[config.mk]
export PLATFORM = asap7
export DESIGN_NAME = glitcbus_slave
export DESIGN_NICKNAME = d
export VERILOG_FILES = /design/src/rtl/glitcbus_pkg.sv /design/src/rtl/glitcbus_slave.sv
export SDC_FILE = /design/constraint.sdc
export NUM_CORES = 1
export LEC_CHECK = 0
export ABC_AREA = 1
export BUFFER_PORTS_ARGS = -buffer_cell BUFx3_ASAP7_75t_R
export CORE_UTILIZATION = 30
export CORNER = BC
export DETAILED_ROUTE_END_ITERATION = 16
export GPL_ROUTABILITY_DRIVEN = 0
export GPL_TIMING_DRIVEN = 0
export PLACE_DENSITY = 0.6
export SLEW_MARGIN = 25
export SYNTH_ARGS = -nofsm -noshare
export SYNTH_HDL_FRONTEND = slang
export SYNTH_SLANG_ARGS = --single-unit
[constraint.sdc]
# times in ps, capacitances in fF
create_clock -name clk_i -period 751 [get_ports clk_i]
set_clock_uncertainty 20 [all_clocks]
set_input_delay 75.1 -clock clk_i [delete_from_list [all_inputs] [get_ports clk_i]]
set_output_delay 75.1 -clock clk_i [all_outputs]
set_load 3 [all_outputs]
[src/rtl/glitcbus_pkg.sv]
// rtl/glitcbus_pkg.sv - GLITCBUS encodings shared by the TISC master and GLITC slave
package glitcbus_pkg;

  typedef enum logic [2:0] {
    ST_IDLE,
    ST_ADR_LO,
    ST_WDATA,
    ST_WCOMMIT,
    ST_RWAIT,
    ST_RDATA
  } state_e;

  typedef enum logic {
    GRDWR_WRITE = 1'b0,
    GRDWR_READ  = 1'b1
  } grdwr_e;

  localparam int unsigned ADR_BEATS = 2;
  localparam int unsigned DAT_BEATS = 4;
  localparam logic [31:0] DEFAULT_TIMEOUT_DATA = 32'hDEADBEEF;

endpackage

[src/rtl/glitcbus_slave.sv]
// rtl/glitcbus_slave.sv - GLITC-side GLITCBUS endpoint: GAD byte bus to single-strobe register access
module glitcbus_slave
  import glitcbus_pkg::*;
#(
  parameter int unsigned READ_WAIT     = 2,
  parameter logic [31:0] TIMEOUT_DATA  = DEFAULT_TIMEOUT_DATA,
  parameter int unsigned WRITE_TIMEOUT = 8
) (
  input  logic        clk_i,
  input  logic        rst_i,
  input  logic        gsel_b_i,
  input  logic        grdwr_b_i,
  input  logic [7:0]  gad_i,
  output logic [7:0]  gad_o,
  output logic        gad_oe_o,
  output logic [15:0] reg_adr_o,
  output logic [31:0] reg_dat_o,
  output logic        reg_we_o,
  output logic        reg_stb_o,
  input  logic [31:0] reg_dat_i,
  input  logic        reg_ack_i,
  output logic        busy_o,
  output logic [7:0]  abort_cnt_o
);

  localparam logic [7:0] ADR_LAST = 8'(ADR_BEATS - 1);
  localparam logic [7:0] DAT_LAST = 8'(DAT_BEATS - 1);
  localparam logic [7:0] RW_LAST  = 8'(READ_WAIT - 1);
  localparam logic [7:0] WT_LAST  = 8'(WRITE_TIMEOUT - 1);

  state_e      state_q, state_d;
  logic        gsel_q;
  logic        rd_q, rd_d;
  logic [7:0]  cnt_q, cnt_d;
  logic [31:0] rdat_q, rdat_d;
  logic [7:0]  gad_q, gad_d;
  logic        gad_oe_q, gad_oe_d;
  logic [15:0] adr_q, adr_d;
  logic [31:0] dat_q, dat_d;
  logic        we_q, we_d;
  logic        stb_q, stb_d;
  logic        busy_q, busy_d;
  logic [7:0]  abort_q, abort_d;
  logic        abort_inc;
  logic [31:0] word;

  always_comb begin
    state_d   = state_q;
    rd_d      = rd_q;
    cnt_d     = cnt_q;
    rdat_d    = rdat_q;
    gad_d     = gad_q;
    gad_oe_d  = gad_oe_q;
    adr_d     = adr_q;
    dat_d     = dat_q;
    we_d      = we_q;
    stb_d     = stb_q;
    abort_inc = 1'b0;
    word      = rdat_q;

    // WCOMMIT is deliberately absent: once all data bytes are in, the write completes.
    if (gsel_b_i && (state_q inside {ST_ADR_LO, ST_WDATA, ST_RWAIT, ST_RDATA})) begin
      state_d   = ST_IDLE;
      gad_oe_d  = 1'b1;
      stb_d     = 1'b0;
      we_d      = 1'b0;
      abort_inc = 1'b1;
    end else begin
      case (state_q)
        ST_IDLE: begin
          if (gsel_q && !gsel_b_i) begin
            adr_d   = {adr_q[7:0], gad_i};
            rd_d    = (grdwr_b_i == GRDWR_READ);
            cnt_d   = 8'd1;
            state_d = ST_ADR_LO;
          end
        end
        ST_ADR_LO: begin
          adr_d = {adr_q[7:0], gad_i};
          if (cnt_q == ADR_LAST) begin
            cnt_d = '0;
            if (rd_q) begin
              stb_d   = 1'b1;
              we_d    = 1'b0;
              state_d = ST_RWAIT;
            end else begin
              state_d = ST_WDATA;
            end
          end else begin
            cnt_d = cnt_q + 8'd1;
          end
        end
        ST_WDATA: begin
          dat_d = {dat_q[23:0], gad_i};
          if (cnt_q == DAT_LAST) begin
            cnt_d   = '0;
            stb_d   = 1'b1;
            we_d    = 1'b1;
            state_d = ST_WCOMMIT;
          end else begin
            cnt_d = cnt_q + 8'd1;
          end
        end
        ST_WCOMMIT: begin
          if (reg_ack_i || cnt_q == WT_LAST) begin
            abort_inc = !reg_ack_i;
            stb_d     = 1'b0;
            we_d      = 1'b0;
            state_d   = ST_IDLE;
          end else begin
            cnt_d = cnt_q + 8'd1;
          end
        end
        ST_RWAIT: begin
          if (stb_q && reg_ack_i) begin
            word  = reg_dat_i;
            stb_d = 1'b0;
          end else if (stb_q && cnt_q == RW_LAST) begin
            word      = TIMEOUT_DATA;
            stb_d     = 1'b0;
            abort_inc = 1'b1;
          end
          rdat_d = word;
          if (cnt_q == RW_LAST) begin
            gad_d    = word[31:24];
            gad_oe_d = 1'b0;
            rdat_d   = {word[23:0], 8'h00};
            cnt_d    = '0;
            state_d  = ST_RDATA;
          end else begin
            cnt_d = cnt_q + 8'd1;
          end
        end
        ST_RDATA: begin
          if (cnt_q == DAT_LAST) begin
            gad_oe_d = 1'b1;
            state_d  = ST_IDLE;
          end else begin
            gad_d  = rdat_q[31:24];
            rdat_d = {rdat_q[23:0], 8'h00};
            cnt_d  = cnt_q + 8'd1;
          end
        end
        default: state_d = ST_IDLE;
      endcase
    end

    busy_d  = (state_d != ST_IDLE);
    abort_d = (abort_inc && abort_q != 8'hFF) ? abort_q + 8'd1 : abort_q;
  end

  always_ff @(posedge clk_i or posedge rst_i) begin
    if (rst_i) begin
      state_q  <= ST_IDLE;
      gsel_q   <= 1'b1;
      rd_q     <= 1'b0;
      cnt_q    <= '0;
      rdat_q   <= '0;
      gad_q    <= '0;
      gad_oe_q <= 1'b1;
      adr_q    <= '0;
      dat_q    <= '0;
      we_q     <= 1'b0;
      stb_q    <= 1'b0;
      busy_q   <= 1'b0;
      abort_q  <= '0;
    end else begin
      state_q  <= state_d;
      gsel_q   <= gsel_b_i;
      rd_q     <= rd_d;
      cnt_q    <= cnt_d;
      rdat_q   <= rdat_d;
      gad_q    <= gad_d;
      gad_oe_q <= gad_oe_d;
      adr_q    <= adr_d;
      dat_q    <= dat_d;
      we_q     <= we_d;
      stb_q    <= stb_d;
      busy_q   <= busy_d;
      abort_q  <= abort_d;
    end
  end

  assign gad_o       = gad_q;
  assign gad_oe_o    = gad_oe_q;
  assign reg_adr_o   = adr_q;
  assign reg_dat_o   = dat_q;
  assign reg_we_o    = we_q;
  assign reg_stb_o   = stb_q;
  assign busy_o      = busy_q;
  assign abort_cnt_o = abort_q;

endmodule

==> out/metrics.csv, run 1 <==
metric;value;unit
Via density;6.40;
MaxCap Viol Count;0;
worst-skew pair later-pin latency;65;ps
vias;7870;
PortBufs;112;
share of layout cells above drive strength 1;21.4;%
post-synth top area share;40.1;%
clk sinks;113;
GRT M2 Usage;16.5;%
TritonCTS clock tree;built;
PnR worst setup slack;454;ps
Worst Path Buf+Inv;3;
clk buf depth;2;
commonest non-fill, non-tap cells in the layout;INVx1 (151), BUFx3 (122), DFFASRHQNx1 (113), TIEHIx1 (113), NAND2x1 (87);
Hold Path Class;input port to register;
WP data arrival;202;ps
first-pass GRT wire length;3970;microns
Clock power frac;14.6;%
largest net degree at the start of global routing;47;
Mapped Cells;826;
synth warn;1;
FF+latch count, synth;113;
Crit path max-delay family;buffers and inverters;
most common cell after layout, fill and taps aside;INVx1;
Sw Pwr;821;uW
Cell Chain, Critical Path;INVx1 -> BUFx2 -> BUFx3;
count of cell types in the netlist;29;
CP max stage delay;42;ps
Leak;0.0647;uW
CP max FO;10;
Clock Pin Slew Worst Setup and Hold Paths;12;ps
fin crit share;39.5;%
Reg power frac;24.5;%
area leader, netlist;DFFASRHQNx1;
switching part of the total power;47.3;%
status;finished clean;
area grow syn2layout;23.3;%
Gate power share;60.8;%
CTS buffer count;17;
# IOs;113;
grt M3 use;14.6;%
sequential share of the synthesized area;40.1;%
core area;350;sq um
worst setup path category;register to primary output;
kind of end point of the critical path;primary output;
Routed Antenna Nets;0;
wire length per cell;2.04;microns
Worst path slowest cell;DFFASRHQNx1;
hpwl dp;1850;microns
M4 Use GR;2.39;%
Final Hold Fails;0;
drt drc;0;
cts repair resizes;0;
Area contributors post-synth;DFFASRHQNx1 (40%), OAI21x1 (9.2%), AOI21x1 (7.2%);
Post-synth top flop;DFFASRHQNx1;
Max-slew headroom;68.5;%
pre-CTS WS;469;ps
# H-tree levels;4;
Max Clock Freq;3.37;GHz
ANT cells;0;
final wirelength;2510;microns
First-pass DRT Iterations;3;
Final setup viols;0;
Initial Util;30.5;%
gr usage total;7.25;%
Iter 0 DRT Violations;137;
setup TNS;0;ps
global route hottest layer;M2;
die area;435;sq um
grt ovf;0;
die width;20.9;microns
PD cells;13200;mW/mm^2
worst vdd ir;2.36;mV
utilization after layout;37.6;%
Mapped Avg Cell Area;0.129;sq um
RSZ-0062 raised after global routing;no;
crit path time final;297;ps
crit path launch type;register;
vias in the first global route;7653;
Max Slew Vio Count;0;
Syn Std Cell Area;107;sq um
Slew @ Worst Pin;101;ps
Internal;913;uW
# nets final;1124;
root buffer cell;BUFx4;
Die Y-Extent;20.9;microns
hold_ws;5.02;ps
FFs w/ async S/R, synth;100;%
Critical Path RT;656;ps
row count;69;
-- final cells by class --
class / count / area (sq um)
timing repair buffer: 122 / 11.0
clock inverter: 14 / 1.49
multi-input combinational: 515 / 53.5
inverter: 155 / 6.93
fill: 1785 / 219
clock buffer: 17 / 3.37
tie: 113 / 4.94
buffer: 42 / 3.40
sequential: 113 / 42.8
tap: 138 / 4.02
-- repair_timing --
item,in CTS,in global routing
setup endpoints to repair,0,0
setup buffers,0,0
hold endpoints to repair,11,0
hold buffers,8,0
-- cell usage after synthesis, types with 4 or more instances --
cell,number
AOI211x1,8
BUFx3,10
AO22x1,9
DFFASRHQNx1,113
OAI21x1,84
NOR2x1,81
AOI21x1,66
OA21x2,12
INVx1,152
BUFx2,31
XOR2x2,11
AND3x1,34
AND2x2,4
NAND2x1,87
NAND2x2,4
AO21x1,81
OR3x1,6
NAND3x1,19
-- logic make-up after synthesis --
kind of cell	Yosys count	share of synthesized area [%]
xor gates and xnor gates	11	1.65
other	1	0.0410
and+or+nand+nor	240	21.4
DFF	113	40.1
AOI/OAI and AO/OA	264	27.1
buffers and inverters	197	9.65
-- metal layers --
metal	vias to the layer above	wire length, microns
M3	358	1230
M5	2	71
M2	4386	1020
M6	0	0
M7	-	0
M4	92	192
M1	3032	-
-- worst reg2reg max path, stage by stage (launching register included) --
cell and delay [ps]:
DFFASRHQNx1 60, INVx4 11, OR3x2 31, AOI21x1 32
INVx5 19, OA21x2 27, NAND2x2 23, BUFx12f 24
NAND2x2 10, OAI21x1 6
-- state kept, by name, summed over array words and instances, names as in the netlist --
name and cells:
reg_dat_o 32, gad_o 8, busy_o 1, cnt_q 8, gsel_q 1, gad_oe_o 1
reg_we_o 1, rd_q 1, abort_cnt_o 8, rdat_q 32, reg_adr_o 16, reg_stb_o 1
state_q 3
-- power groups by stage --
stage	Sequential (uW)	Clock [uW]	Combinational, uW
after floorplan	424	0	857
after global placement	432	0	1050
after detailed placement	430	0	1060
after CTS	426	258	1060
after global routing	431	266	1110
final	425	254	1050
-- path summary, 6_finish.rpt --
| check | startpoint | to | slack (ps) | cells after the start |
|---|---|---|---|---|
| max | reg_stb_o | reg_stb_o | 454 | 3 |
| min | gad_i[4] | reg_adr_o[4] | 5 | 2 |
| max reg2reg | state_q[2] | cnt_q[0] | 474 | 9 |
| min reg2reg | gad_oe_o | gad_oe_o | 20 | 1 |
| max in group asynchronous | rst_i | rdat_q[23] | 635 | 3 |
| min in group asynchronous | rst_i | reg_dat_o[27] | 6 | 2 |
-- stage by stage --
stage	std cells	total power (uW)	area (sq um)
6_report	1229	1730	132
5_1_grt	1229	1800	132
4_1_cts	1229	1740	132
3_5_place_dp	1190	1490	126
3_3_place_gp	1188	1480	125
2_1_floorplan	938	1280	112
Note: power is estimated with default switching activity, not from simulation.
==> run 2: changes to the inputs <==
clock period = 280 ps   (was 751 ps; I/O delays follow)
==> out/metrics.csv, run 2 (synthesized netlist as in run 1, its figures left out) <==
metric;value;unit
final wirelength;2620;microns
commonest non-fill, non-tap cells in the layout;INVx1 (151), BUFx2 (139), BUFx3 (126);
grt ovf;0;
status;finished clean;
grt M3 use;14.9;%
RSZ-0062 raised after global routing;no;
global route hottest layer;M2;
GRT M2 Usage;17.9;%
die width;20.9;microns
worst setup path category;register to register;
wire length per cell;1.96;microns
R2R depth;10;
Iter 0 DRT Violations;204;
# H-tree levels;4;
Final Hold Fails;0;
CP max FO;10;
Slew @ Worst Pin;120;ps
Placed Area;126;sq um
gr usage total;7.60;%
MaxCap Viol Count;0;
# IOs;113;
core area;350;sq um
utilization after layout;39.8;%
most common cell after layout, fill and taps aside;INVx1;
vias;8368;
area grow syn2layout;30.6;%
PD cells;34400;mW/mm^2
first-pass GRT wire length;4160;microns
PortBufs;112;
Initial Util;30.5;%
PnR worst setup slack;11.0;ps
# nets final;1227;
WP data arrival;296;ps
root buffer cell;BUFx4;
clk buf depth;2;
Max Slew Vio Count;0;
Routed Antenna Nets;0;
Clock Pin Slew Worst Setup and Hold Paths;12;ps
Die Y-Extent;20.9;microns
worst r2r src;cnt_q[1];
fill cell count;1796;
worst-skew pair later-pin latency;65;ps
clk sinks;113;
Final setup viols;0;
hold path endpoint;gad_o[7];
Worst Min Path Start;reg_dat_i[31];
Routed M3 length;1270;microns
setup TNS;0;ps
non-filler instance count after layout;1333;
drt drc;0;
crit path time final;269;ps
share of layout cells above drive strength 1;28.3;%
M4 WL post-DR;211;microns
fin crit share;96.1;%
Design Area, Final;139;sq um
row count;69;
Hold Path Class;input port to register;
Critical Path RT;307;ps
largest net degree at the start of global routing;48;
ANT cells;0;
placed cells;1190;
M4 Use GR;2.37;%
kind of end point of the critical path;register;
reg-to-reg endpoint;rdat_q[14];
worst vdd ir;6.96;mV
Hold Path Cell Cnt;6;
Via density;6.28;
Leak;0.0695;uW
Max-slew headroom;62.6;%
vias in the first global route;8026;
pre-CTS WS;5.54;ps
TritonCTS clock tree;built;
CTS buffer count;17;
First-pass DRT Iterations;4;
hpwl dp;1860;microns
setup slack, reg-to-reg;11;ps
die area;435;sq um
crit path launch type;register;
WL M2;1070;microns
Max Clock Freq;3.72;GHz
[run 2: through the flow]
step,hold WS [ps],total power (uW)
after floorplan,-1.97,3430
after global placement,12.0,3970
after detailed placement,11.9,3990
after CTS,0.157,4790
after global routing,1.50,4990
final,4.02,4790
[run 2: worst max-delay path by stage]
stage	end	from	slack, ps	depth (start not counted)
after floorplan	cnt_q[0]	state_q[2]	30	9
after global placement	gsel_q	rst_i	4	2
after detailed placement	cnt_q[0]	state_q[2]	6	9
after CTS	cnt_q[0]	state_q[2]	3	9
after global routing	rdat_q[14]	cnt_q[1]	3	10
final	rdat_q[14]	cnt_q[1]	11	10
[run 2: area by class of cell]
class | instances | area, sq um | share of cell area, %
Timing Repair Buffer | 225 | 18.6 | 13.3
Multi-Input combinational cell | 515 | 53.5 | 38.4
Buffer | 42 | 3.40 | 2.44
Tap cell | 138 | 4.02 | 2.89
Tie cell | 113 | 4.94 | 3.55
Clock inverter | 13 | 1.44 | 1.04
Clock buffer | 19 | 3.62 | 2.60
Sequential cell | 113 | 42.8 | 30.7
Inverter | 155 | 6.94 | 4.98
[run 2: what timing repair did]
action,in CTS,in global routing
resized for setup,0,0
hold buffers,106,1
setup buffers,0,4
hold endpoints to repair,182,1
endpoints found under the setup margin,0,33
[run 2: report_power, final]
part / switching, uW / internal [uW]
combinational: 1740 / 1210
sequential: 185 / 954
clock: 316 / 390
[run 2: critical path, stage by stage (launching register included)]
cell and delay (ps):
DFFASRHQNx1 52, INVx1 20, NOR2x1 11, NAND2x1 11, OAI21x1 31, BUFx2 41, AOI21x1 15, OAI21x1 13
AOI21x1 9, BUFx2 16, OAI21x1 8
[run 2: metal layers]
metal,part of all wire [%],vias up
M2,41,4654
M7,0,-
M1,-,3239
M3,48,400
M5,2.8,0
M6,0,0
M4,8.1,75
==> run 3: changes to the inputs <==
BUFFER_PORTS_ARGS = unset   (was -buffer_cell BUFx3_ASAP7_75t_R)
CORE_ASPECT_RATIO = 2   (was unset)
CORE_MARGIN = 2.5   (was unset)
DONT_BUFFER_PORTS = 1   (was unset)
PLACE_DENSITY = 0.57   (was 0.6)
==> out/metrics.csv, run 3 (synthesized netlist as in run 1, its figures left out) <==
metric;value;unit
fin crit share;97.7;%
crit path time final;274;ps
die area;581;sq um
crit path launch type;register;
share of layout cells above drive strength 1;23.6;%
# IOs;113;
Final setup viols;0;
row count;98;
# nets final;1152;
drt drc;0;
Hold Path Cell Cnt;4;
clk sinks;113;
worst setup path category;register to register;
commonest non-fill, non-tap cells in the layout;BUFx2 (171), INVx1 (151), DFFASRHQNx1 (113), TIEHIx1 (113), NAND2x1 (86);
first-pass GRT wire length;4580;microns
core area;351;sq um
hpwl dp;2360;microns
TritonCTS clock tree;built;
reg-to-reg endpoint;cnt_q[0];
Max Clock Freq;3.66;GHz
Max-slew headroom;74.0;%
hold path endpoint;gad_o[7];
status;finished clean;
area grow syn2layout;27.8;%
First-pass DRT Iterations;4;
clk buf depth;2;
Slew @ Worst Pin;83.3;ps
vias;8144;
fill cell count;1696;
setup slack, reg-to-reg;6;ps
gr usage total;6.43;%
Critical Path RT;303;ps
grt ovf;0;
largest net degree at the start of global routing;42;
Design Area, Final;136;sq um
Final Hold Fails;0;
CP max FO;10;
vias in the first global route;7778;
Leak;0.0672;uW
Iter 0 DRT Violations;122;
RSZ-0062 raised after global routing;yes;
# H-tree levels;4;
Hold Path Class;input port to register;
Seq. cell area;42.8;sq um
Worst Min Path Start;reg_ack_i;
kind of end point of the critical path;register;
worst r2r src;state_q[2];
WP data arrival;297;ps
CTS buffer count;17;
wire length per cell;2.34;microns
Initial Util;30.4;%
worst-skew pair later-pin latency;60;ps
multi-input logic area;53.6;sq um
R2R depth;10;
Clock Pin Slew Worst Setup and Hold Paths;10;ps
ANT cells;0;
root buffer cell;BUFx8;
most common cell after layout, fill and taps aside;BUFx2;
Via density;6.19;
Max Slew Vio Count;0;
PD cells;36200;mW/mm^2
final wirelength;3090;microns
worst vdd ir;7.86;mV
die width;18.3;microns
MaxCap Viol Count;0;
Placed Area;118;sq um
hold_ws;4.06;ps
Die Y-Extent;31.7;microns
PortBufs;0;
Routed Antenna Nets;0;
==> run 3: cell count changes in the layout (fill, tap and decap cells not counted), sizes merged <==
cell,delta
BUF,-73
INV,-1
CKINVDC,-1
==> run 3: power by group <==
part | switching, uW | total, uW | internal, uW
Sequential | 184 | 1140 | 956
Combinational | 1760 | 2800 | 1040
Clock | 340 | 994 | 654
==> run 3: how the worst max path moves through the flow <==
stage                from       end  slack [ps]  depth (start not counted)
3_5_place_dp   state_q[2]  cnt_q[0]           2                          9
3_3_place_gp   state_q[2]  cnt_q[0]           2                          9
4_1_cts        state_q[2]  cnt_q[0]         0.8                          9
2_1_floorplan  state_q[2]  cnt_q[0]          30                          9
5_1_grt        state_q[0]  cnt_q[0]          -2                          9
6_report       state_q[2]  cnt_q[0]           6                         10
==> run 3: timing repair <==
item / in CTS / in global routing
hold buffers: 141 / 1
hold endpoints to repair: 192 / 1
resized for setup: 0 / 4
endpoints found under the setup margin: 0 / 33
setup buffers: 0 / 5
==> run 3: cell type report <==
cell class	count	share of cell area, %
Buffer	42	2.53
Clock buffer	21	4.53
Sequential cell	113	31.4
Tap cell	196	4.19
Clock inverter	11	0.674
Multi-Input combinational cell	515	39.3
Inverter	155	5.08
Tie cell	113	3.62
Timing Repair Buffer	150	8.66
==> run 3: routing by layer <==
metal | global-route usage (%) | wire [microns] | vias to the layer above
M1 | - | - | 3089
M2 | 10.2 | 923 | 4588
M3 | 15.1 | 1710 | 413
M4 | 3.70 | 361 | 54
M5 | 2.08 | 88 | 0
M6 | 0 | 0 | 0
M7 | 0 | 0 | -
==> run 3: per-stage QoR <==
| stage | setup TNS (ps) | instances | setup WS, ps | utilization (%) | total power, uW |
|---|---|---|---|---|---|
| finish | 0 | 1316 | 6.49 | 38.8 | 4930 |
| global route | -1.70 | 1316 | -1.70 | 38.8 | 5100 |
| CTS | 0 | 1310 | 0.809 | 38.6 | 4920 |
| detailed placement | 0 | 1137 | 1.90 | 33.7 | 3770 |
| global placement | 0 | 1134 | 2.06 | 33.4 | 3750 |
| floorplan | 0 | 938 | 30.1 | - | 3430 |
==> run 3: worst max-delay path, stage by stage, from the launching register on <==
cell,delay [ps]
DFFASRHQNx1,42
BUFx6f,16
INVx4,6
OR3x2,30
AOI21x1,32
INVx5,17
OA21x2,25
NAND2x2,24
BUFx12f,21
NAND2x2,7
OAI21x1,6
